===== config.mk =====
export PLATFORM = ihp-sg13g2
export DESIGN_NAME = pipe_scroller
export DESIGN_NICKNAME = d
export VERILOG_FILES = /design/src/rtl/pipe_scroller.sv
export SDC_FILE = /design/constraint.sdc
export NUM_CORES = 1
export LEC_CHECK = 0
export BUFFER_PORTS_ARGS = -buffer_cell sg13g2_buf_2
export CORE_MARGIN = 20
export CORE_UTILIZATION = 54
export CTS_BUF_LIST = sg13g2_buf_8 sg13g2_buf_16
export CTS_CLUSTER_SIZE = 5
export DETAILED_ROUTE_END_ITERATION = 10
export MAX_ROUTING_LAYER = Metal4
export PLACE_DENSITY = 0.84
export SYNTH_ARGS = -nofsm -noshare
export SYNTH_HDL_FRONTEND = slang
export SYNTH_SLANG_ARGS = --single-unit

===== constraint.sdc =====
create_clock -name clk -period 2 [get_ports clk]
set_input_delay 0.3 -clock clk [delete_from_list [all_inputs] [get_ports clk]]
set_output_delay 0.3 -clock clk [all_outputs]
set_load 0.1 [all_outputs]

===== src/rtl/pipe_scroller.sv =====
// Scrolling pipe field: COLS x ROWS bit grid shifted left one column per accepted step, new pipe spawned every SPAWN_PERIOD steps.
// Latency: grid, score and score_pulse all update on the clock edge that samples an accepted step (visible one cycle later).
// Backpressure: none; steps arriving while paused, idle or clearing are dropped, never queued.
//
// Ports:
//   clk          system clock
//   reset        asynchronous active-low reset
//   step         one-cycle pipe-rate tick; one column shift per accepted pulse
//   pause        freezes grid, spawn counter, score, LFSR and state (start/clear still honoured)
//   start        IDLE -> RUN
//   clear        synchronous return to IDLE with empty field and zero score (highest priority)
//   grid         column c at bits [c*ROWS +: ROWS], bit 0 = top row, 1 = pipe pixel
//   running      high while in RUN
//   score_pulse  one-cycle registered pulse as a pipe passes BIRD_COL
//   score        saturating count of pipes passed
module pipe_scroller #(
    parameter int ROWS         = 16,
    parameter int COLS         = 16,
    parameter int GAP_H        = 4,
    parameter int SPAWN_PERIOD = 8,
    parameter int BIRD_COL     = 3
) (
    input  logic                 clk,
    input  logic                 reset,
    input  logic                 step,
    input  logic                 pause,
    input  logic                 start,
    input  logic                 clear,
    output logic [COLS*ROWS-1:0] grid,
    output logic                 running,
    output logic                 score_pulse,
    output logic [7:0]           score
);

    // Gap top row is drawn from 1..ROWS-GAP_H-1 so rows 0 and ROWS-1 stay solid.
    localparam int GAP_MOD = ROWS - GAP_H - 1;
    localparam int SCW     = (SPAWN_PERIOD > 1) ? $clog2(SPAWN_PERIOD) : 1;

    localparam logic [SCW-1:0] SPAWN_LAST = SCW'(SPAWN_PERIOD - 1);
    localparam logic [7:0]     LFSR_SEED  = 8'hA5;
    localparam logic [7:0]     SCORE_MAX  = 8'hFF;

    localparam logic [0:0] S_IDLE = 1'b0;
    localparam logic [0:0] S_RUN  = 1'b1;

    logic [0:0]           state_q, state_d;
    logic [COLS*ROWS-1:0] grid_q, grid_d;
    logic [SCW-1:0]       spawn_cnt_q, spawn_cnt_d;
    logic [7:0]           score_q, score_d;
    logic                 score_pulse_q, score_pulse_d;
    logic [7:0]           lfsr_q, lfsr_d;

    logic                 step_acc;
    logic                 bird_hit;
    logic                 lfsr_fb;
    logic [7:0]           gap_top;
    logic [ROWS-1:0]      pipe_col;
    logic [ROWS-1:0]      new_col;

    assign step_acc = step && (state_q == S_RUN) && !pause && !clear;

    // Scoring looks at the bird column before this step's shift.
    assign bird_hit = (grid_q[BIRD_COL*ROWS +: ROWS] != '0);

    // Fibonacci LFSR, taps 8,6,5,4 (maximal length, so the non-zero seed never reaches 0).
    assign lfsr_fb = lfsr_q[7] ^ lfsr_q[5] ^ lfsr_q[4] ^ lfsr_q[3];

    assign gap_top = (lfsr_q % 8'(GAP_MOD)) + 8'd1;

    always_comb begin
        pipe_col = '1;
        for (int r = 0; r < ROWS; r++) begin
            if ((r >= int'(gap_top)) && (r < int'(gap_top) + GAP_H)) begin
                pipe_col[r] = 1'b0;
            end
        end
    end

    assign new_col = (spawn_cnt_q == '0) ? pipe_col : '0;

    always_comb begin
        state_d       = state_q;
        grid_d        = grid_q;
        spawn_cnt_d   = spawn_cnt_q;
        score_d       = score_q;
        score_pulse_d = 1'b0;
        lfsr_d        = lfsr_q;

        // The LFSR free-runs in both states so gap positions depend on start timing.
        if (!pause) begin
            lfsr_d = {lfsr_q[6:0], lfsr_fb};
        end

        if (clear) begin
            state_d     = S_IDLE;
            grid_d      = '0;
            score_d     = '0;
            spawn_cnt_d = '0;
        end else if (state_q == S_IDLE) begin
            grid_d = '0;
            if (start) begin
                state_d     = S_RUN;
                spawn_cnt_d = '0;
            end
        end else if (step_acc) begin
            // Column i takes column i+1; column 0 falls off the left edge.
            grid_d      = {new_col, grid_q[COLS*ROWS-1:ROWS]};
            spawn_cnt_d = (spawn_cnt_q == SPAWN_LAST) ? '0 : spawn_cnt_q + 1'b1;
            if (bird_hit) begin
                score_pulse_d = 1'b1;
                if (score_q != SCORE_MAX) begin
                    score_d = score_q + 8'd1;
                end
            end
        end
    end

    always_ff @(posedge clk or negedge reset) begin
        if (!reset) begin
            state_q       <= S_IDLE;
            grid_q        <= '0;
            spawn_cnt_q   <= '0;
            score_q       <= '0;
            score_pulse_q <= 1'b0;
            lfsr_q        <= LFSR_SEED;
        end else begin
            state_q       <= state_d;
            grid_q        <= grid_d;
            spawn_cnt_q   <= spawn_cnt_d;
            score_q       <= score_d;
            score_pulse_q <= score_pulse_d;
            lfsr_q        <= lfsr_d;
        end
    end

    assign grid        = grid_q;
    assign running     = (state_q == S_RUN);
    assign score_pulse = score_pulse_q;
    assign score       = score_q;

endmodule


===== ihp-sg13g2_excerpts/config.mk =====
# Some lines of ihp-sg13g2/config.mk
# A value set with ?= is a default, which the design's own settings replace.
export DONT_USE_CELLS += \
sg13g2_lgcp_1 \
sg13g2_sighold \
sg13g2_slgcp_1 \
sg13g2_dfrbp_2
export IO_PLACER_V ?= Metal2
export IO_PLACER_H ?= Metal3
export CORE_MARGIN ?= 17.5
export PLACE_DENSITY ?= 0.65
export MIN_ROUTING_LAYER    ?= Metal2
export MAX_ROUTING_LAYER    ?= Metal5

===== ihp-sg13g2_excerpts/tech.lef =====
# Some lines of ihp-sg13g2/lef/sg13g2_tech.lef
LAYER Metal1
  TYPE ROUTING ;
  DIRECTION HORIZONTAL ;
  PITCH 0.42 ;
  WIDTH 0.16 ;
END Metal1
LAYER Metal2
  TYPE ROUTING ;
  DIRECTION VERTICAL ;
  PITCH 0.48 ;
  WIDTH 0.20 ;
END Metal2
LAYER Metal3
  TYPE ROUTING ;
  DIRECTION HORIZONTAL ;
  PITCH 0.42 ;
  WIDTH 0.20 ;
END Metal3
LAYER Metal4
  TYPE ROUTING ;
  DIRECTION VERTICAL ;
  PITCH 0.48 ;
  WIDTH 0.20 ;
END Metal4
LAYER Metal5
  TYPE ROUTING ;
  DIRECTION HORIZONTAL ;
  PITCH 0.42 ;
  WIDTH 0.20 ;
END Metal5
# Some lines of ihp-sg13g2/lef/sg13g2_stdcell.lef
SITE CoreSite
  CLASS CORE ;
  SIZE 0.48 BY 3.78 ;
END CoreSite

===== ihp-sg13g2_excerpts/setRC.tcl =====
# Some lines of ihp-sg13g2/setRC.tcl
# kohm/um and pF/um, for estimates until the routed wires are extracted.
set_layer_rc -layer Metal2 -resistance 2.53519E-03 -capacitance 1.69121E-04
set_layer_rc -layer Metal3 -resistance 1.54329E-03 -capacitance 1.82832E-04
set_layer_rc -layer Metal4 -resistance 6.31424E-04 -capacitance 1.66454E-04
set_layer_rc -layer Metal5 -resistance 6.84051E-04 -capacitance 8.57431E-05
set_wire_rc -signal -resistance 2.07259E-03 -capacitance 1.73072E-04
set_wire_rc -clock -resistance 2.48603E-03 -capacitance 1.44812E-04

===== ihp-sg13g2_excerpts/cells.lib =====
/* Excerpt of the cell library that the flow read, with its values unchanged. Cells: for some kinds
   of gate, the type with the most instances after synthesis of run 1. It also covers part of the
   worst setup path after layout of run 1. Some of that path's arcs have their delay table, with
   only the index points near the path's slews and loads. Of an arc's conditions, only those that
   set its delay on the path are kept. The other tables are samples, cut to their first index
   points. Everything else is left out. */
/* ihp-sg13g2/lib/sg13g2_stdcell_typ_1p20V_25C.lib */
library (sg13g2_stdcell_typ_1p20V_25C) {
  delay_model : table_lookup;
  capacitive_load_unit (1,pf);
  leakage_power_unit : "1pW";
  time_unit : "1ns";
  voltage_unit : "1V";
  nom_temperature : 25;
  nom_voltage : 1.2;
  operating_conditions (sg13g2_stdcell_typ_1p20V_25C) {
    process : 1;
    temperature : 25;
    voltage : 1.2;
  }
  lu_table_template (TIMING_DELAY_7x7ds1) {
    variable_1 : input_net_transition;
    variable_2 : total_output_net_capacitance;
  }
  power_lut_template (passive_POWER_7x1ds1) {
    variable_1 : input_transition_time;
  }
  cell (sg13g2_a21o_1) {
    area : 12.7008;
    pin (X) {
      direction : "output";
      function : "((A1*A2)+B1)";
      timing () {
        related_pin : "A2";
        timing_sense : positive_unate;
        timing_type : combinational;
        when : "!B1";
        cell_fall (TIMING_DELAY_7x7ds1) {
          index_1 ("0.0186, 0.0966");
          index_2 ("0.001, 0.0234");
          values ( \
            "0.100553, 0.165033", \
            "0.131804, 0.196942" \
          );
        }
      }
    }
    pin (A1) {
      direction : "input";
      capacitance : 0.00271758;
    }
    pin (A2) {
      direction : "input";
      capacitance : 0.00280734;
    }
    pin (B1) {
      direction : "input";
      capacitance : 0.00263163;
    }
  }
  cell (sg13g2_a21oi_1) {
    area : 9.072;
    pin (Y) {
      direction : "output";
      function : "!((A1*A2)+B1)";
      timing () {
        related_pin : "B1";
        timing_sense : negative_unate;
        timing_type : combinational;
        when : "(A1 * !A2)";
        cell_rise (TIMING_DELAY_7x7ds1) {
          index_1 ("0.0186, 0.0966");
          index_2 ("0.001, 0.0234");
          values ( \
            "0.0442518, 0.177882", \
            "0.0714742, 0.213119" \
          );
        }
      }
    }
    pin (A1) {
      direction : "input";
      capacitance : 0.00301392;
    }
    pin (A2) {
      direction : "input";
      capacitance : 0.00304949;
    }
    pin (B1) {
      direction : "input";
      capacitance : 0.00287829;
    }
  }
  cell (sg13g2_a22oi_1) {
    area : 10.8486;
    cell_leakage_power : 138.865;
    pin (Y) {
      direction : "output";
      function : "!((A1*A2)+(B1*B2))";
    }
    pin (A1) {
      direction : "input";
      capacitance : 0.00310361;
    }
    pin (A2) {
      direction : "input";
      capacitance : 0.00309569;
    }
    pin (B1) {
      direction : "input";
      capacitance : 0.00303787;
    }
    pin (B2) {
      direction : "input";
      capacitance : 0.00301539;
    }
  }
  cell (sg13g2_and3_1) {
    area : 12.7008;
    pin (X) {
      direction : "output";
      function : "(A*B*C)";
      timing () {
        related_pin : "C";
        timing_sense : positive_unate;
        timing_type : combinational;
        cell_fall (TIMING_DELAY_7x7ds1) {
          index_1 ("0.0186, 0.0966, 0.174");
          index_2 ("0.0234, 0.039");
          values ( \
            "0.127808, 0.163167", \
            "0.167, 0.202496", \
            "0.194448, 0.230026" \
          );
        }
      }
    }
    pin (A) {
      direction : "input";
      capacitance : 0.00253572;
    }
    pin (B) {
      direction : "input";
      capacitance : 0.00251441;
    }
    pin (C) {
      direction : "input";
      capacitance : 0.00252248;
    }
  }
  cell (sg13g2_buf_1) {
    area : 7.2576;
    cell_leakage_power : 110.317;
    pin (X) {
      direction : "output";
      function : "A";
      timing () {
        related_pin : "A";
        timing_sense : positive_unate;
        timing_type : combinational;
        cell_rise (TIMING_DELAY_7x7ds1) {
          index_1 ("0.0966, 0.174");
          index_2 ("0.001, 0.0234, 0.039");
          values ( \
            "0.0829743, 0.149228, 0.192875", \
            "0.103788, 0.170779, 0.214343" \
          );
        }
      }
    }
    pin (A) {
      direction : "input";
      capacitance : 0.00226339;
    }
  }
  cell (sg13g2_dfrbpq_1) {
    area : 48.9888;
    cell_leakage_power : 510.516;
    pin (Q) {
      direction : "output";
      function : "IQ";
      timing () {
        related_pin : "CLK";
        timing_sense : non_unate;
        timing_type : rising_edge;
        cell_rise (TIMING_DELAY_7x7ds1) {
          index_1 ("0.0186, 0.0966, 0.174");
          index_2 ("0.0234, 0.039");
          values ( \
            "0.221556, 0.264872", \
            "0.259702, 0.303134", \
            "0.28525, 0.328671" \
          );
        }
      }
    }
    pin (CLK) {
      direction : "input";
      capacitance : 0.00276968;
      internal_power () {
        rise_power (passive_POWER_7x1ds1) {
          index_1 ("0.0186, 0.0966");
          values ( \
            "0.0110468, 0.0106605" \
          );
        }
      }
    }
    pin (D) {
      direction : "input";
      capacitance : 0.00141962;
    }
    pin (RESET_B) {
      direction : "input";
      capacitance : 0.00508666;
    }
    ff (IQ,IQN) {
      clear : "RESET_B'";
      clocked_on : "CLK";
      next_state : "D";
    }
  }
  cell (sg13g2_inv_1) {
    area : 5.4432;
    cell_leakage_power : 63.0032;
    pin (Y) {
      direction : "output";
      function : "!(A)";
    }
    pin (A) {
      direction : "input";
      capacitance : 0.00286745;
    }
  }
  cell (sg13g2_nand2_1) {
    area : 7.2576;
    cell_leakage_power : 81.2456;
    pin (Y) {
      direction : "output";
      function : "!(A*B)";
    }
    pin (A) {
      direction : "input";
      capacitance : 0.00288593;
    }
    pin (B) {
      direction : "input";
      capacitance : 0.00297812;
    }
  }
  cell (sg13g2_nor2_2) {
    area : 10.8864;
    pin (Y) {
      direction : "output";
      function : "!(A+B)";
      timing () {
        related_pin : "B";
        timing_sense : negative_unate;
        timing_type : combinational;
        cell_fall (TIMING_DELAY_7x7ds1) {
          index_1 ("0.0966, 0.174, 0.3294");
          index_2 ("0.001, 0.0234");
          values ( \
            "0.0386333, 0.0870498", \
            "0.0485818, 0.112864", \
            "0.060578, 0.150354" \
          );
        }
      }
    }
    pin (A) {
      direction : "input";
      capacitance : 0.00580332;
    }
    pin (B) {
      direction : "input";
      capacitance : 0.00560432;
    }
  }
  cell (sg13g2_o21ai_1) {
    area : 9.072;
    pin (Y) {
      direction : "output";
      function : "!((A1+A2)*B1)";
      timing () {
        related_pin : "A2";
        timing_sense : negative_unate;
        timing_type : combinational;
        cell_fall (TIMING_DELAY_7x7ds1) {
          index_1 ("0.0186, 0.0966");
          index_2 ("0.001, 0.0234");
          values ( \
            "0.0393224, 0.133673", \
            "0.0625656, 0.168741" \
          );
        }
      }
    }
    pin (A1) {
      direction : "input";
      capacitance : 0.00337155;
    }
    pin (A2) {
      direction : "input";
      capacitance : 0.0033406;
    }
    pin (B1) {
      direction : "input";
      capacitance : 0.00320963;
    }
  }
}

Use of the excerpt's cells after synthesis of run 1

Instances and area:

| cell type                     | number | area of all instances (um^2) |
|---|---|---|
| dfrbpq_1                      | 261    | 12786.1 |
| a22oi_1                       | 239    | 2592.8 |
| inv_1                         | 235    | 1279.2 |
| buf_1                         | 73     | 529.8 |
| nand2_1                       | 44     | 319.3 |
| o21ai_1                       | 41     | 372.0 |
| a21oi_1                       | 31     | 281.2 |
| a21o_1                        | 13     | 165.1 |
| nor2_2                        | 6      | 65.3 |
| and3_1                        | 5      | 63.5 |
| types not in the excerpt (27) | 189    | 2262.6 |
| all cells                     | 1137   | 20716.9 |

Cell delays on the worst setup path of the routed design of run 1

Extracted parasitics: loads include the wires, and delays are computed at the effective capacitance, not at the whole load.

Kind: reg-to-reg
Clock arrival at the launching flip-flop: 0.3217 ns

Arcs:

| cell type | timing arc | transitions  | wire delay to the input (ns) | input transition (ns) | fanout | output load (pF) | cell delay (ns) |
|---|---|---|---|---|---|---|---|
| dfrbpq_1  | CLK -> Q   | rise -> rise | 0.0000                       | 0.0243                | 7      | 0.0317           | 0.2470 |
| buf_1     | A -> X     | rise -> rise | 0.0003                       | 0.1341                | 5      | 0.0265           | 0.1681 |
| nor2_2    | B -> Y     | rise -> fall | 0.0004                       | 0.1144                | 4      | 0.0184           | 0.0812 |
| a21o_1    | A2 -> X    | fall -> fall | 0.0002                       | 0.0562                | 1      | 0.0040           | 0.1243 |
| a221oi_1  | A2 -> Y    | fall -> rise | 0.0000                       | 0.0300                | 1      | 0.0058           | 0.1655 |
| o21ai_1   | B1 -> Y    | rise -> fall | 0.0001                       | 0.1383                | 3      | 0.0156           | 0.1392 |
| buf_1     | A -> X     | fall -> fall | 0.0002                       | 0.1188                | 8      | 0.0320           | 0.1672 |
| and3_1    | C -> X     | fall -> fall | 0.0004                       | 0.1052                | 4      | 0.0239           | 0.1709 |
| a21oi_1   | B1 -> Y    | fall -> rise | 0.0003                       | 0.0821                | 1      | 0.0046           | 0.0888 |
| o21ai_1   | A2 -> Y    | rise -> fall | 0.0000                       | 0.0726                | 1      | 0.0040           | 0.0692 |
| a221oi_1  | A2 -> Y    | fall -> rise | 0.0000                       | 0.0592                | 1      | 0.0102           | 0.2164 |
| a21o_1    | B1 -> X    | rise -> rise | 0.0002                       | 0.1893                | 1      | 0.0020           | 0.1144 |

Data arrival time: 2.0760 ns
Data required time: 2.2020 ns
Slack: 0.1260 ns

==> Implementation_results.wiki, run 1 <==
{| class="wikitable"
! Metric !! Value
|-
| Sw frac || 0.213
|-
| Max-fanout violation count || 0
|-
| Sequential Power Share || 0.462
|-
| Cell area power density || 598 nW/um^2
|-
| Total clock buffers created by CTS || 62
|-
| Number of placed I/O pins || 272
|-
| CP Launch Type || register
|-
| Hpwl dp || 36.6 mm
|-
| Global-route usage over all layers || 0.166
|-
| Leakage power || 947 nW
|-
| Switching power || 3.34 mW
|-
| Post-route DRC violation count || 0
|-
| Number of warnings printed during yosys synthesis || 1
|-
| Post-detailed-route wirelength per cell || 33.5 um
|-
| Min-Delay Path Depth || 2
|-
| Die Y || 236 um
|-
| Crit path max fanout || 8
|-
| Antenna diode count || 0
|-
| Buffers from clock root to sink, at most || 3
|-
| Synth Flop Type || sg13g2_dfrbpq_1
|-
| Total vias in the final route || 10,449
|-
| Slew Limit Headroom || 0.890
|-
| Number of H-tree levels || 3
|-
| Number of failing hold endpoints at the final stage || 0
|-
| Final Net Count || 1,552
|-
| Commonest cells in the synthesized netlist || sg13g2_dfrbpq_1 (261), sg13g2_a22oi_1 (239), sg13g2_inv_1 (235)
|-
| # placed instances || 1,480
|-
| Max-cap viol count || 0
|-
| Clk slew on worst S/H paths || 0.02 ns
|-
| Internal power component || 12.3 mW
|-
| Number of cells on the worst reg-to-reg path || 11
|-
| Worst setup slack after layout || 0.126 ns
|-
| Clk network pwr share || 0.398
|-
| # hold bufs at CTS || 0
|-
| Dpl cell area || 23,400 um^2
|-
| I/O Buffers || 271
|-
| Achievable clock frequency || 534 MHz
|-
| Vias in the first global route || 9,914
|-
| Portion of synthesized cell area occupied by the leading cell type || 0.617
|-
| Power share of the combinational group || 0.140
|-
| Library cell with the largest summed area after synthesis || sg13g2_dfrbpq_1
|-
| Status || completed
|-
| Share of synthesized area occupied by flip-flops and latches || 0.617
|-
| Share of layout cells above drive strength 1 || 0.246
|-
| Die Span X || 236 um
|-
| Worst slack on hold paths || 0.163 ns
|-
| Worst skew pair latency || 0.33 ns
|-
| Setup Skew || 0.0108 ns
|-
| Signal arrival time at the worst endpoint || 2.08 ns
|-
| Cells after synthesis || 1,137
|-
| Endpoint kind of the worst setup timing path || register
|-
| Routability congestion estimate || 0.682
|-
| Biggest area contributors in the synthesized netlist || sg13g2_dfrbpq_1 (62%), sg13g2_a22oi_1 (13%), sg13g2_inv_1 (6.2%)
|-
| Final setup violation count || 0
|-
| Cell with the most instances after synthesis || sg13g2_dfrbpq_1
|-
| Initial antenna violation count || 0
|-
| Clock root buffer || sg13g2_buf_8
|-
| Final slew viol count || 0
|-
| Fraction of the cycle the final worst path needs || 0.937
|-
| Area added between synthesis and finish || 26.5%
|-
| Setup Slack @ Placement || 0.0881 ns
|-
| First-pass GRT wire length || 77.3 mm
|-
| Metal2 Routed Length || 26.1 mm
|-
| DRT Pass-1 Iters || 6
|-
| Final cell area excluding filler cells || 26,200 um^2
|-
| Setup repair after global routing missed its margin || false
|-
| Amount of wire on Metal3 after detailed routing || 22.2 mm
|-
| Slew at the pin closest to its max-slew limit || 0.275 ns
|-
| Worst setup slack for register-to-register paths || 0.13 ns
|-
| Antenna Nets Post-Route || 0
|-
| Setup TNS || 0 ns
|-
| Metal4 routed WL || 3.57 mm
|-
| Total of flip-flops plus latches after synthesis || 261
|-
| Cell Count, Final, Fillers Out || 1,549
|-
| Number of sinks on the clock net || 261
|-
| Post-synthesis instance area || 20,700 um^2
|-
| Initial core utilization || 0.550
|-
| Violation count after the first detailed-routing iteration || 889
|-
| Placement Rows || 51
|-
| Number of well taps || 0
|-
| Pin count of the biggest net entering global routing || 9
|-
| Per-instance average area after synthesis || 18.2 um^2
|-
| Area enclosed by the die boundary || 55,700 um^2
|-
| Total overflow reported by the global router || 0
|-
| Mean number of vias per cell || 6.75
|-
| Path category of the worst min-delay check || in -> reg
|-
| Post-route minimum period || 1.87 ns
|-
| Final WL || 51.9 mm
|-
| Highest ir drop seen on vdd || 0.0101 V
|-
| Floorplan Core Area || 37,700 um^2
|-
| TritonCTS clock tree || built
|-
| Required time reported for the critical path endpoint || 2.20 ns
|-
| Crit path kind || reg -> reg
|-
| Unique masters post-synth || 37
|-
| Net count after synthesis || 1,143
|}
## state kept, by name, indices dropped and copies added (netlist names)
register	flops
spawn_cnt_q	3
lfsr_q	8
score	8
grid	240
running	1
score_pulse	1
## power by group through the flow
stage | combinational (mW) | sequential [mW] | clock (mW)
after CTS | 2.06 | 7.25 | 6.24
after global placement | 2.01 | 7.30 | 0
final | 2.20 | 7.25 | 6.24
after detailed placement | 2.04 | 7.30 | 0
after floorplan | 1.79 | 7.36 | 0
after global routing | 2.34 | 7.25 | 6.43
## per-layer routing
layer / GRT usage / share of wire / vias up
Metal1: - / - / 4893
Metal4: 0.00663 / 0.069 / 0
Metal3: 0.174 / 0.43 / 599
Metal2: 0.314 / 0.50 / 4957
Metal5: - / 0 / -
## cells by family (layout without fill, tap and decap cells)
group	after synthesis	after routing	share of synthesized area
xor+xnor	9	9	0.00631
buf+inv	344	756	0.119
compound gates	338	338	0.174
simple gates	175	175	0.0742
mux	10	10	0.00893
flops	261	261	0.617
## cell usage in the layout (no fill, tap or decap), types with 4 or more instances in the layout
cell type and n:
sg13g2_a22oi_1 239, sg13g2_a21o_1 13, sg13g2_buf_1 157, sg13g2_nand4_1 6, sg13g2_nor3_1 15, sg13g2_nand2b_1 11, sg13g2_nor2_2 6, sg13g2_nand2_1 44
sg13g2_or2_1 4, sg13g2_inv_1 236, sg13g2_nand3b_1 4, sg13g2_nor2_1 38, sg13g2_mux2_1 8, sg13g2_o21ai_1 41, sg13g2_xor2_1 5, sg13g2_buf_8 13
sg13g2_a221oi_1 12, sg13g2_and2_1 10, sg13g2_nor4_1 5, sg13g2_buf_16 56, sg13g2_dfrbpq_1 260, sg13g2_xnor2_1 4, sg13g2_nand3_1 9, sg13g2_and3_1 4
sg13g2_buf_2 290, sg13g2_a21oi_1 31, sg13g2_nor2b_1 9
## area by class of cell
cell class | count | area [um^2]
Clock inverter | 1 | 5.44
Multi-Input combinational cell | 532 | 5480
Sequential cell | 261 | 12800
Fill cell | 1562 | 11400
Timing Repair Buffer | 451 | 3860
Clock buffer | 66 | 2780
Inverter | 238 | 1310
## per-stage QoR
| stage | total power [mW] | utilization |
|---|---|---|
| 6_report | 15.7 | 0.696 |
| 5_1_grt | 16.0 | 0.696 |
| 4_1_cts | 15.5 | 0.695 |
| 3_5_place_dp | 9.34 | 0.621 |
| 3_3_place_gp | 9.31 | 0.621 |
| 2_1_floorplan | 9.15 | - |
## path summary, 6_finish.rpt
check	start	to
worst max-delay path	lfsr_q[4]	grid[253]
worst min-delay path	clear	spawn_cnt_q[1]
worst max register to register	lfsr_q[4]	grid[253]
worst min register to register	score[7]	score[7]
max in group asynchronous	reset	grid[35]
min in group asynchronous	reset	grid[218]
## repair_timing
action / 4_1_cts / 5_1_grt
setup endpoints to repair: 0 / 14
setup buffers: 0 / 2
resized for setup: 0 / 6
## worst max-delay path, stage by stage (launching register included)
cell and delay [ns]:
sg13g2_dfrbpq_1 0.25, sg13g2_buf_1 0.17, sg13g2_nor2_2 0.08, sg13g2_a21o_1 0.12, sg13g2_a221oi_1 0.17, sg13g2_o21ai_1 0.14, sg13g2_buf_1 0.17, sg13g2_and3_1 0.17
sg13g2_a21oi_1 0.09, sg13g2_o21ai_1 0.07, sg13g2_a221oi_1 0.22, sg13g2_a21o_1 0.11
Note: power is estimated with default switching activity, not from simulation.
==> inputs of run 2 (changes only) <==
--- a/config.mk
+++ b/config.mk
@@ -6,13 +6,12 @@
 export NUM_CORES = 1
 export LEC_CHECK = 0
 export BUFFER_PORTS_ARGS = -buffer_cell sg13g2_buf_2
-export CORE_MARGIN = 20
-export CORE_UTILIZATION = 54
+export CORE_UTILIZATION = 58
 export CTS_BUF_LIST = sg13g2_buf_8 sg13g2_buf_16
 export CTS_CLUSTER_SIZE = 5
 export DETAILED_ROUTE_END_ITERATION = 10
 export MAX_ROUTING_LAYER = Metal4
-export PLACE_DENSITY = 0.84
+export PLACE_DENSITY = 0.89
 export SYNTH_ARGS = -nofsm -noshare
 export SYNTH_HDL_FRONTEND = slang
 export SYNTH_SLANG_ARGS = --single-unit
==> constraint.sdc (replaced) <==
create_clock -name clk -period 2.4 [get_ports clk]
set_input_delay 0.36 -clock clk [delete_from_list [all_inputs] [get_ports clk]]
set_output_delay 0.36 -clock clk [all_outputs]
set_load 0.1 [all_outputs]
==> run 2 against run 1 <==
  * Global-route usage grew 2.4 points
  * Utilization is 4.8 points higher
  * Setup slack better by 0.12 ns
  * Wire length is 2.6% higher
  * Maximum frequency is 13% lower
  * Sequential cell count unchanged
  * Sequential power is 16% lower
  * Hold slack better by 0.053 ns
  * Critical path type unchanged
  * Largest cell class unchanged
==> Implementation_results.wiki, run 2 (same netlist as run 1, synthesis figures left out) <==
{| class="wikitable"
! Metric !! Value
|-
| Status || completed (unchanged)
|-
| Signal arrival time at the worst endpoint || 2.34 ns (was 2.08 ns)
|-
| Dominant delay contributor by cell family on the critical path || compound AO/OA/AOI/OAI gates (unchanged)
|-
| Clock root buffer || sg13g2_buf_8 (unchanged)
|-
| Number of placed I/O pins || 272 (unchanged)
|-
| Total vias in the final route || 10,592 (was 10,449)
|-
| CP Launch Type || register (unchanged)
|-
| DRT Pass-1 Iters || 8 (was 6)
|-
| Number of failing hold endpoints at the final stage || 0 (unchanged)
|-
| Crit path kind || reg -> reg (unchanged)
|-
| Total clock buffers created by CTS || 62 (unchanged)
|-
| Resized Gates After CTS || 0 (unchanged)
|-
| Vias in the first global route || 10,095 (was 9,914)
|-
| Crit path max fanout || 7 (was 8)
|-
| Area of all sequential standard cells || 12,800 um^2 (about the same)
|-
| Leakage power || 799 nW (was 947 nW)
|-
| Total overflow reported by the global router || 0 (unchanged)
|-
| Worst setup slack after layout || 0.250 ns (was 0.126 ns)
|-
| Cell area power density || 501 nW/um^2 (was 598 nW/um^2)
|-
| Final setup violation count || 0 (unchanged)
|-
| Post-detailed-route wirelength per cell || 34.8 um (was 33.5 um)
|-
| Area added between synthesis and finish || 25.4% (was 26.5%)
|-
| # hold bufs at CTS || 0 (unchanged)
|-
| Setup repair after global routing missed its margin || false (unchanged)
|-
| Share of layout cells above drive strength 1 || 0.237 (was 0.246)
|-
| Number of flip-flops in the largest register || 240 (unchanged)
|-
| Area enclosed by the die boundary || 50,200 um^2 (was 55,700 um^2)
|-
| Final slew viol count || 0 (unchanged)
|-
| Hpwl dp || 36.8 mm (was 36.6 mm)
|-
| Final Net Count || 1,532 (was 1,552)
|-
| Global-route usage over all layers || 0.189 (was 0.166)
|-
| Combined area of the multi-input logic cells || 5480 um^2 (about the same)
|-
| Path category of the worst min-delay check || in -> reg (unchanged)
|-
| Mean number of vias per cell || 6.93 (was 6.75)
|-
| Max-cap viol count || 0 (unchanged)
|-
| Placement Rows || 49 (was 51)
|-
| Pin count of the biggest net entering global routing || 9 (unchanged)
|-
| Postcts setup bufs || 0 (unchanged)
|-
| Slew Limit Headroom || 0.846 (was 0.890)
|-
| Violation count after the first detailed-routing iteration || 941 (was 889)
|-
| Endpoint kind of the worst setup timing path || register (unchanged)
|-
| Number of well taps || 0 (unchanged)
|-
| Setup TNS || 0 ns (unchanged)
|-
| Count of buffering cells on the critical path with inverters included || 3 (was 2)
|-
| Max-fanout violation count || 0 (unchanged)
|-
| Post-route DRC violation count || 0 (unchanged)
|-
| Initial core utilization || 0.593 (was 0.550)
|-
| Initial antenna violation count || 0 (unchanged)
|-
| Floorplan Core Area || 34,900 um^2 (was 37,700 um^2)
|-
| Cells traversed along the worst timing path || buf_1, and2_1, o21ai_1, a221oi_1, mux2_2, and2_1, buf_1, buf_2, nand2_1, a221oi_1, a22oi_1, o21ai_1 (was buf_1, nor2_2, a21o_1, a221oi_1, o21ai_1, buf_1, and3_1, a21oi_1, o21ai_1, a221oi_1, a21o_1)
|-
| Setup Skew || 0.00972 ns (was 0.0108 ns)
|-
| Final WL || 53.3 mm (was 51.9 mm)
|-
| Setup Slack @ Placement || 0.368 ns (was 0.0881 ns)
|-
| I/O Buffers || 271 (unchanged)
|-
| Routability congestion estimate || 0.732 (was 0.682)
|-
| Antenna diode count || 0 (unchanged)
|-
| Cell at the slowest stage of the critical path || sg13g2_dfrbpq_1 (unchanged)
|-
| Number of sinks on the clock net || 261 (unchanged)
|-
| Buffers from clock root to sink, at most || 3 (unchanged)
|-
| Post-route minimum period || 2.15 ns (was 1.87 ns)
|-
| Fraction of the cycle the final worst path needs || 0.896 (was 0.937)
|-
| Die Y || 224 um (was 236 um)
|-
| Stage delay of the slowest cell on the critical path || 0.29 ns (was 0.25 ns)
|-
| Worst skew pair latency || 0.33 ns (about the same)
|-
| Number of fillers in the final layout || 1,303 (was 1,562)
|-
| Highest ir drop seen on vdd || 0.00849 V (was 0.0101 V)
|-
| First-pass GRT wire length || 80.3 mm (was 77.3 mm)
|-
| Number of H-tree levels || 3 (unchanged)
|-
| Required time reported for the critical path endpoint || 2.59 ns (was 2.20 ns)
|-
| Die Span X || 224 um (was 236 um)
|-
| Antenna Nets Post-Route || 0 (unchanged)
|-
| Clk slew on worst S/H paths || 0.03 ns (was 0.02 ns)
|-
| Most frequent cells in the layout || sg13g2_buf_2 (278), sg13g2_dfrbpq_1 (261), sg13g2_a22oi_1 (239), sg13g2_inv_1 (236), sg13g2_buf_1 (152) (was sg13g2_buf_2 (290), sg13g2_dfrbpq_1 (260), sg13g2_a22oi_1 (239), sg13g2_inv_1 (236), sg13g2_buf_1 (157))
|-
| Achievable clock frequency || 465 MHz (was 534 MHz)
|-
| Leading cell type in the layout, fill and taps excluded || sg13g2_buf_2 (unchanged)
|-
| Slew at the pin closest to its max-slew limit || 0.385 ns (was 0.275 ns)
|-
| TritonCTS clock tree || built (unchanged)
|}
run 2: final timing paths:
kind / startpoint / endpoint / slack, ns / cells after the start
worst min register to register: grid[3] / grid[3] / 0.30 / 2
worst max-delay path: lfsr_q[3] / grid[251] / 0.25 / 12
worst min-delay path: clear / spawn_cnt_q[2] / 0.22 / 2
min in group asynchronous: reset / grid[70] / 0.40 / 2
worst max register to register: lfsr_q[3] / grid[251] / 0.25 / 12
max in group asynchronous: reset / grid[97] / 1.23 / 4
run 2: through the flow:
stage	instance area [um^2]	cells	utilization	power (mW)	hold slack [ns]
floorplan	20700	1137	-	7.63	0.313
CTS	26000	1529	0.744	12.9	0.204
global placement	23200	1462	0.664	7.69	0.286
detailed placement	23200	1462	0.664	7.74	0.293
finish	26000	1529	0.744	13.0	0.216
global route	26000	1529	0.744	13.3	0.203
run 2: layout make-up:
cell class,instances,share of cell area
multi-input combinational,532,0.211
timing repair buffer,431,0.140
sequential,261,0.492
inverter,238,0.0505
clock buffer,66,0.107
clock inverter,1,0.000209
run 2: routing by layer:
metal,up-vias,track usage,wire (um)
Metal3,760,0.190,21600
Metal1,4857,-,-
Metal4,0,0.0132,5060
Metal5,-,-,0
Metal2,4975,0.364,26600
run 2: where the power goes:
group	internal (mW)	switching [mW]	total (mW)
logic	0.568	1.17	1.74
clock network	3.66	1.55	5.21
registers	5.98	0.0742	6.06
==> inputs of run 3 (changes only) <==
--- a/config.mk
+++ b/config.mk
@@ -11,7 +11,7 @@
 export CTS_CLUSTER_SIZE = 5
 export DETAILED_ROUTE_END_ITERATION = 10
 export MAX_ROUTING_LAYER = Metal4
-export PLACE_DENSITY = 0.89
+export PLACE_DENSITY = 0.87
 export SYNTH_ARGS = -nofsm -noshare
 export SYNTH_HDL_FRONTEND = slang
 export SYNTH_SLANG_ARGS = --single-unit
==> run 3 against run 2 <==
  * Setup slack gained 0.12 ns
  * Maximum frequency increased by 5.8%
  * Hold slack better by 0.016 ns
  * Design area barely moved
  * Largest power group unchanged
  * Highest routed layer unchanged
==> Implementation_results.wiki, run 3 (same netlist as run 1, synthesis figures left out) <==
{| class="wikitable"
! Metric !! Value
|-
| Number of failing hold endpoints at the final stage || 0 (unchanged)
|-
| Routability congestion estimate || 0.745 (was 0.732)
|-
| Final setup violation count || 0 (unchanged)
|-
| Worst setup slack for register-to-register paths || 0.37 ns (was 0.25 ns)
|-
| Die Span X || 224 um (unchanged)
|-
| Number of fillers in the final layout || 1,297 (was 1,303)
|-
| Number of placed I/O pins || 272 (unchanged)
|-
| Min-Delay Path Depth || 2 (unchanged)
|-
| Setup Skew || 0.0150 ns (was 0.00972 ns)
|-
| Leading cell type in the layout, fill and taps excluded || sg13g2_buf_2 (unchanged)
|-
| Worst skew pair latency || 0.33 ns (about the same)
|-
| Setup repair after global routing missed its margin || false (unchanged)
|-
| Metal4 routed WL || 4.74 mm (was 5.06 mm)
|-
| Cell area power density || 501 nW/um^2 (about the same)
|-
| Pin count of the biggest net entering global routing || 9 (unchanged)
|-
| Area added between synthesis and finish || 25.5% (was 25.4%)
|-
| Number of well taps || 0 (unchanged)
|-
| First-pass GRT wire length || 82.0 mm (was 80.3 mm)
|-
| CP Launch Type || register (unchanged)
|-
| Share of layout cells above drive strength 1 || 0.241 (was 0.237)
|-
| Slew at the pin closest to its max-slew limit || 0.282 ns (was 0.385 ns)
|-
| Clk slew on worst S/H paths || 0.02 ns (was 0.03 ns)
|-
| Most frequent cells in the layout || sg13g2_buf_2 (284), sg13g2_dfrbpq_1 (261), sg13g2_a22oi_1 (239), sg13g2_inv_1 (236), sg13g2_buf_1 (148) (was sg13g2_buf_2 (278), sg13g2_dfrbpq_1 (261), sg13g2_a22oi_1 (239), sg13g2_inv_1 (236), sg13g2_buf_1 (152))
|-
| Setup TNS || 0 ns (unchanged)
|-
| Crit path max fanout || 7 (unchanged)
|-
| Buffers from clock root to sink, at most || 3 (unchanged)
|-
| Area enclosed by the die boundary || 50,200 um^2 (unchanged)
|-
| Achievable clock frequency || 492 MHz (was 465 MHz)
|-
| Post-detailed-route wirelength per cell || 35.9 um (was 34.8 um)
|-
| Final WL || 54.9 mm (was 53.3 mm)
|-
| Die Y || 224 um (unchanged)
|-
| Leakage power || 799 nW (about the same)
|-
| DRT Pass-1 Iters || 5 (was 8)
|-
| Max-fanout violation count || 0 (unchanged)
|-
| Number of cells on the worst reg-to-reg path || 12 (unchanged)
|-
| # hold bufs at CTS || 0 (unchanged)
|-
| I/O Buffers || 271 (unchanged)
|-
| Initial antenna violation count || 0 (unchanged)
|-
| Initial core utilization || 0.593 (unchanged)
|-
| Pwr Total || 13.0 mW (about the same)
|-
| Antenna Nets Post-Route || 0 (unchanged)
|-
| Startpoint of the most critical hold path || clear (unchanged)
|-
| Worst setup slack after layout || 0.368 ns (was 0.250 ns)
|-
| Max-cap viol count || 0 (unchanged)
|-
| Top layer used by detailed routing || Metal4 (unchanged)
|-
| Signal arrival time at the worst endpoint || 2.21 ns (was 2.34 ns)
|-
| Fin util || 0.744 (about the same)
|-
| Fraction of the cycle the final worst path needs || 0.847 (was 0.896)
|-
| Slew Limit Headroom || 0.888 (was 0.846)
|-
| Reg-to-reg critical path endpoint || grid[246] (was grid[251])
|-
| Endpoint kind of the worst setup timing path || register (unchanged)
|-
| Metal2 Routed Length || 27.7 mm (was 26.6 mm)
|-
| # placed instances || 1,463 (was 1,462)
|-
| Amount of wire on Metal3 after detailed routing || 22.4 mm (was 21.6 mm)
|-
| Post-route DRC violation count || 0 (unchanged)
|-
| Dpl cell area || 23,200 um^2 (about the same)
|-
| Highest ir drop seen on vdd || 0.0101 V (was 0.00849 V)
|-
| Startpoint of the lowest-slack register-to-register path || lfsr_q[5] (was lfsr_q[3])
|-
| Post-route minimum period || 2.03 ns (was 2.15 ns)
|-
| Final slew viol count || 0 (unchanged)
|-
| Mean number of vias per cell || 6.98 (was 6.93)
|-
| Postcts setup bufs || 0 (unchanged)
|-
| Final cell area excluding filler cells || 26,000 um^2 (about the same)
|-
| Final Net Count || 1,533 (was 1,532)
|-
| Resized Gates After CTS || 0 (unchanged)
|-
| Vias in the first global route || 10,264 (was 10,095)
|-
| Crit path kind || reg -> reg (unchanged)
|-
| Number of H-tree levels || 3 (unchanged)
|-
| Destination of the worst hold path || score[5] (was spawn_cnt_q[2])
|-
| Hpwl dp || 37.5 mm (was 36.8 mm)
|-
| Number of flip-flops in the largest register || 240 (unchanged)
|-
| Placement Rows || 49 (unchanged)
|-
| Setup Slack @ Placement || 0.473 ns (was 0.368 ns)
|-
| Number of sinks on the clock net || 261 (unchanged)
|-
| Violation count after the first detailed-routing iteration || 1,088 (was 941)
|-
| Total clock buffers created by CTS || 62 (unchanged)
|-
| Cell Count, Final, Fillers Out || 1,530 (was 1,529)
|-
| Required time reported for the critical path endpoint || 2.58 ns (was 2.59 ns)
|-
| Clock root buffer || sg13g2_buf_8 (unchanged)
|-
| Global-route usage over all layers || 0.194 (was 0.189)
|-
| Path category of the worst min-delay check || in -> reg (unchanged)
|-
| Antenna diode count || 0 (unchanged)
|-
| Status || completed (unchanged)
|-
| Total overflow reported by the global router || 0 (unchanged)
|-
| Worst slack on hold paths || 0.232 ns (was 0.216 ns)
|-
| TritonCTS clock tree || built (unchanged)
|-
| Total vias in the final route || 10,685 (was 10,592)
|-
| Floorplan Core Area || 34,900 um^2 (unchanged)
|}
run 3: area by class of cell:
class | count | area [um^2] | area share
flip-flops and latches | 261 | 12800 | 0.492
multi-input cells | 532 | 5480 | 0.211
repair buffers | 432 | 3650 | 0.140
clock buffers | 66 | 2780 | 0.107
inverters | 238 | 1310 | 0.0504
clock inverters | 1 | 5.44 | 0.000209
run 3: critical path, cell delays in order, from the launching register on:
cell             delay, ns
sg13g2_dfrbpq_1       0.21
sg13g2_buf_1          0.15
sg13g2_buf_1          0.13
sg13g2_nor2_1         0.07
sg13g2_o21ai_1        0.07
sg13g2_a221oi_1       0.22
sg13g2_nand3_1        0.28
sg13g2_buf_1          0.22
sg13g2_buf_1          0.16
sg13g2_a21oi_1        0.09
sg13g2_o21ai_1        0.07
sg13g2_or2_1          0.12
sg13g2_o21ai_1        0.11
run 3: worst max path at each step:
stage,depth (start not counted),from,to
finish,12,lfsr_q[5],grid[246]
global route,12,lfsr_q[5],grid[243]
CTS,12,lfsr_q[5],grid[246]
detailed placement,12,lfsr_q[5],grid[243]
global placement,12,lfsr_q[5],grid[243]
floorplan,9,running,score[4]
run 3: layer usage:
layer | vias to the layer above | GRT usage
Metal5 | - | -
Metal4 | 0 | 0.0154
Metal3 | 765 | 0.196
Metal2 | 5071 | 0.369
Metal1 | 4849 | -
run 3: report_power, final:
group / switching [mW] / internal, mW
combinational: 1.19 / 0.563
clock: 1.56 / 3.66
sequential: 0.0652 / 5.98
total: 2.81 / 10.2
